==> src/rtl/cut_sweep_pkg.sv <==
// Shared types and sizing helpers for the CUT sweep controller.
package cut_sweep_pkg;

  typedef enum logic [2:0] {
    S_IDLE   = 3'd0,
    S_DRIVE  = 3'd1,
    S_WAIT   = 3'd2,
    S_SAMPLE = 3'd3,
    S_REPORT = 3'd4
  } sweep_state_t;

  // Each pass is a 0 vector followed by a 1 vector.
  function automatic int sweep_vectors(input int npass);
    return 2 * npass;
  endfunction

  function automatic int idx_width(input int n);
    return (n > 1) ? $clog2(n) : 1;
  endfunction

endpackage

==> src/rtl/rr_arbiter.sv <==
// Round-robin picker: lowest requesting index at or after the pointer, wrapping.
// The winner is latched on i_grant; i_advance moves the pointer just past it.
module rr_arbiter
  import cut_sweep_pkg::*;
#(
  parameter int NREQ = 2
) (
  input  logic            clk,
  input  logic            srst,
  input  logic [NREQ-1:0] i_req,
  input  logic            i_grant,
  input  logic            i_advance,
  output logic [NREQ-1:0] o_pick,
  output logic            o_valid
);

  localparam int IW = idx_width(NREQ);

  logic [IW-1:0] r_ptr;
  logic [IW-1:0] r_win;
  logic [IW-1:0] w_hi_idx;
  logic [IW-1:0] w_lo_idx;
  logic [IW-1:0] w_pick_idx;
  logic          w_hi_found;

  // Descending scan leaves the lowest set index overall and the lowest one at/after the pointer.
  always_comb begin
    w_hi_found = 1'b0;
    w_hi_idx   = '0;
    w_lo_idx   = '0;
    for (int i = NREQ - 1; i >= 0; i--) begin
      if (i_req[i]) begin
        w_lo_idx = IW'(i);
        if (i >= int'(r_ptr)) begin
          w_hi_found = 1'b1;
          w_hi_idx   = IW'(i);
        end
      end
    end
    w_pick_idx = w_hi_found ? w_hi_idx : w_lo_idx;
  end

  assign o_valid = |i_req;
  assign o_pick  = o_valid ? (NREQ'(1) << w_pick_idx) : '0;

  always_ff @(posedge clk) begin
    if (srst) begin
      r_ptr <= '0;
      r_win <= '0;
    end else begin
      if (i_grant) begin
        r_win <= w_pick_idx;
      end
      if (i_advance) begin
        r_ptr <= (r_win == IW'(NREQ - 1)) ? '0 : r_win + 1'b1;
      end
    end
  end

endmodule

==> src/rtl/cut_sweep_ctrl.sv <==
// Grants the buffer cell under test to one requester at a time, drives an
// alternating 0/1 sweep onto it and reports the saturating mismatch count.
module cut_sweep_ctrl
  import cut_sweep_pkg::*;
#(
  parameter int NREQ   = 2,
  parameter int NPASS  = 2,
  parameter int SETTLE = 2,
  parameter int ERRW   = 4
) (
  input  logic            CK,
  input  logic            RST,
  input  logic [NREQ-1:0] REQ,
  output logic [NREQ-1:0] GNT,
  output logic            BUSY,
  output logic            DONE,
  output logic            PASS,
  output logic [ERRW-1:0] ERRCNT,
  output logic            CUT_A,
  input  logic            CUT_X
);

  localparam int V  = sweep_vectors(NPASS);
  localparam int VW = idx_width(V);
  localparam int CW = $clog2(SETTLE + 1);

  sweep_state_t    r_state;
  sweep_state_t    w_state_next;
  logic [NREQ-1:0] r_gnt;
  logic            r_cut_a;
  logic [ERRW-1:0] r_err;
  logic [VW-1:0]   r_idx;
  logic [CW-1:0]   r_cnt;

  logic            w_grant;
  logic            w_advance;
  logic            w_abort;
  logic            w_last_vec;
  logic [NREQ-1:0] w_pick;
  logic            w_arb_valid;

  rr_arbiter #(
    .NREQ(NREQ)
  ) u_arb (
    .clk      (CK),
    .srst     (RST),
    .i_req    (REQ),
    .i_grant  (w_grant),
    .i_advance(w_advance),
    .o_pick   (w_pick),
    .o_valid  (w_arb_valid)
  );

  // Only the granted requester can cancel a running sweep; others wait for IDLE.
  assign w_abort = ((r_state == S_DRIVE) || (r_state == S_WAIT) || (r_state == S_SAMPLE))
                   && !(|(REQ & r_gnt));
  assign w_last_vec = (r_idx == VW'(V - 1));

  always_ff @(posedge CK) begin
    if (RST) begin
      r_state <= S_IDLE;
    end else begin
      r_state <= w_state_next;
    end
  end

  always_comb begin
    w_state_next = r_state;
    w_grant      = 1'b0;
    w_advance    = 1'b0;
    case (r_state)
      S_IDLE: begin
        if (w_arb_valid) begin
          w_state_next = S_DRIVE;
          w_grant      = 1'b1;
        end
      end
      S_DRIVE:  w_state_next = S_WAIT;
      S_WAIT: begin
        if (r_cnt == CW'(1)) begin
          w_state_next = S_SAMPLE;
        end
      end
      S_SAMPLE: w_state_next = w_last_vec ? S_REPORT : S_DRIVE;
      S_REPORT: begin
        w_state_next = S_IDLE;
        w_advance    = 1'b1;
      end
      default:  w_state_next = S_IDLE;
    endcase
    if (w_abort) begin
      w_state_next = S_IDLE;
      w_advance    = 1'b1;
    end
  end

  always_ff @(posedge CK) begin
    if (RST) begin
      r_gnt   <= '0;
      r_cut_a <= 1'b0;
      r_err   <= '0;
      r_idx   <= '0;
      r_cnt   <= '0;
    end else if (w_abort) begin
      // ERRCNT deliberately keeps the partial count of the cancelled sweep.
      r_gnt   <= '0;
      r_cut_a <= 1'b0;
    end else begin
      case (r_state)
        S_IDLE: begin
          if (w_grant) begin
            r_gnt <= w_pick;
            r_err <= '0;
            r_idx <= '0;
          end
        end
        S_DRIVE: begin
          r_cut_a <= r_idx[0];
          r_cnt   <= CW'(SETTLE);
        end
        S_WAIT: r_cnt <= r_cnt - 1'b1;
        S_SAMPLE: begin
          if ((CUT_X != r_cut_a) && (r_err != '1)) begin
            r_err <= r_err + 1'b1;
          end
          if (!w_last_vec) begin
            r_idx <= r_idx + 1'b1;
          end
        end
        S_REPORT: begin
          r_gnt   <= '0;
          r_cut_a <= 1'b0;
        end
        default: ;
      endcase
    end
  end

  assign GNT    = r_gnt;
  assign BUSY   = (r_state != S_IDLE);
  assign DONE   = (r_state == S_REPORT);
  assign PASS   = DONE && (r_err == '0);
  assign ERRCNT = r_err;
  assign CUT_A  = r_cut_a;

endmodule

==> config.mk <==
export PLATFORM = asap7
export DESIGN_NAME = cut_sweep_ctrl
export DESIGN_NICKNAME = d
export VERILOG_FILES = /design/src/rtl/cut_sweep_pkg.sv /design/src/rtl/rr_arbiter.sv /design/src/rtl/cut_sweep_ctrl.sv
export SDC_FILE = /design/constraint.sdc
export NUM_CORES = 1
export LEC_CHECK = 0
export ABC_CLOCK_PERIOD_IN_PS = 288
export BUFFER_PORTS_ARGS = -buffer_cell BUFx2_ASAP7_75t_R
export CORE_MARGIN = 2
export CORE_UTILIZATION = 55
export CORNER = TC
export DETAILED_ROUTE_END_ITERATION = 10
export GPL_ROUTABILITY_DRIVEN = 0
export GPL_TIMING_DRIVEN = 0
export HOLD_SLACK_MARGIN = 15.0
export PLACE_DENSITY = 0.88
export SYNTH_ARGS = -nofsm -noshare
export SYNTH_HDL_FRONTEND = slang
export SYNTH_SLANG_ARGS = --single-unit
==> constraint.sdc <==
# times in ps, capacitances in fF
create_clock -name CK -period 288 [get_ports CK]
set_input_delay 57.6 -clock CK [delete_from_list [all_inputs] [get_ports CK]]
set_output_delay 57.6 -clock CK [all_outputs]
set_load 0.5 [all_outputs]
==> metrics <==
status completed; Total Nets Final 139; fin. max-slew vios 0; First-pass DRT Iterations 2; M3 wire len 129 um; Pleak 15.4 nW; Clock Sinks 16; final setup fails 0; hpwl dp 208 um; Mean Syn Cell Area 0.124 um^2; final hold vios 0; Register Area 4.69 um^2; Tmin final 280 ps; proportion of synthesized chip area in sequential cells 0.335; grt ovf 0; Die Y 9.03 um; switch share 0.372; P_sw 0.0980 mW; synth unique cells 32; Worst-path clk slew 30 ps; CP Launch Type register; WL per Instance 1.50 um; layout overhead on the synthesized area 19.9%; RSZ-0062 raised after global routing true; fill cell count 133; port bufs 13; M2 Wirelength 92 um; Ports 15; first-pass GRT wire length 426 um; crit share post-route 0.973; CTS tree done; crit path max fanout 7; DR vias/cell 6.09; wirelength, routed 254 um; share of the synthesized area in the top cell type 0.335; most common cell after layout, fill and taps aside BUFx2; Rows 18; number of global-route vias before repair 974; CTS Buf Count 3; Max-Cap Viols 0; Multi-input gate area 8.18 um^2; largest net degree at the start of global routing 10; worst-case clock buffer depth 2; post-route cell area 16.7 um^2; GRT Overall Usage 0.0412; share of layout cells above drive strength 1 0.436; commonest cells after routing, fill and taps aside 17 x BUFx2, 14 x DFFHQNx1, 12 x INVx1; cell count after synthesis 112; DRC 0; routed length on M4 24 um; drt first-iter violations 30; Starting Density 0.577; Chip Width 9.03 um; worst slew pin tran 59.2 ps; Max-slew headroom 0.815; Power Dens Cells 15800 nW/um^2; R2R cell count 6; post-layout util 0.692; CTS HTree Levels 1; worst min path class in -> reg; total number of vias 1030; Int Power 0.166 mW; syn_nets 117; warnings from Yosys 1; Peak Freq 3.57 GHz; synthesized area 13.9 um^2; Synth Register Bits 16; DP Area 15.9 um^2; CP Class reg -> out; Seq pwr share 0.346; Gate power share 0.509; CP Capture Type output port; root buffer cell BUFx2; clock power share 0.145; Final Skew 3.83 ps; largest cells by area after synthesis DFFHQNx1 33%, AO21x1 6.3%, AOI21x1 5.9%, OR3x1 5.0%, OA21x2 4.4%; Worst Path Required 230 ps; core footprint 24.1 um^2; hold path depth 2; Hold WS 37.0 ps; worst endpoint data arrival time 223 ps; Yosys top cell by area DFFHQNx1; clock latency at the later pin of the worst-skew pair 44 ps; maximum vdd drop 5.61 mV; ANT nets after route 0; Antenna diodes 0; die area 81.6 um^2
## cell families (layout without fill, tap and decap cells)
| family | count (synthesis) | after routing | synth area share |
|---|---|---|---|
| AND/OR/NAND/NOR | 41 | 41 | 0.292 |
| AO/OA/AOI/OAI | 34 | 34 | 0.268 |
| buffers and inverters | 19 | 40 | 0.0826 |
| flip-flops | 16 | 16 | 0.335 |
| XOR/XNOR | 2 | 2 | 0.0230 |
## flip-flops by register name (all words and copies together), names as in the netlist
signal	count
u_arb.r_win	1
r_state	3
ERRCNT	4
r_cnt	2
r_idx	2
CUT_A	1
GNT	2
u_arb.r_ptr	1
## per-layer routing
layer	global-route usage	share of wire	up-vias
M1	-	-	428
M2	0.0787	0.36	535
M3	0.0864	0.51	56
M4	0.0190	0.094	11
M5	0.0161	0.031	0
M6	0	0	0
M7	0	0	-
## final cells by class
cell class | instances | area share
multi-input cells | 77 | 0.490
flip-flops and latches | 16 | 0.281
repair buffers | 17 | 0.0777
well taps | 36 | 0.0628
inverters | 15 | 0.0419
plain buffers | 4 | 0.0271
clock buffers | 4 | 0.0201
## cell usage after synthesis, drive strengths merged
cell / number
AND2: 6
AND3: 3
AND5: 2
AO21: 11
AO22: 3
AOI21: 7
AOI211: 1
AOI22: 1
BUF: 4
DFFHQN: 16
INV: 15
NAND2: 4
NOR2: 8
NOR3: 1
OA21: 6
OA211: 2
OAI21: 2
OAI22: 1
OR2: 5
OR3: 8
OR4: 2
OR5: 2
XNOR2: 1
XOR2: 1
## final timing paths
| check | to | slack [ps] | startpoint |
|---|---|---|---|
| setup / recovery | PASS | 8 | r_state[1] |
| hold / removal | r_cnt[0] | 37 | RST |
| setup reg to reg | ERRCNT[0] | 33 | r_state[0] |
| hold reg to reg | r_idx[1] | 55 | r_idx[1] |
## critical path: stages, from the launching register on
cell      delay, ps
DFFHQNx1         58
BUFx6f           23
NAND2x2          16
NOR2x2           17
AND5x1           43
BUFx2            19
## power by group through the flow
stage                     sequential (mW)  clock [mW]  combinational, mW
after global placement             0.0951           0              0.127
after floorplan                    0.0945           0              0.111
after global routing               0.0917      0.0409              0.140
after detailed placement           0.0957           0              0.128
after CTS                          0.0912      0.0388              0.133
final                              0.0912      0.0383              0.134
## what timing repair did
item	4_1_cts	5_1_grt
setup endpoints to repair	1	2
setup buffers	1	3
hold buffers	0	0
resized for setup	1	2
## stage by stage
stage | power, mW | TNS [ps] | std cells | setup slack (ps)
2_1_floorplan | 0.205 | 0 | 112 | 52.7
3_3_place_gp | 0.222 | 0 | 161 | 37.3
3_5_place_dp | 0.224 | 0 | 161 | 37.4
4_1_cts | 0.263 | -0.659 | 166 | -0.659
5_1_grt | 0.272 | -0.467 | 169 | -0.467
6_report | 0.264 | 0 | 169 | 7.81
Power figures use the tool's default switching activity.
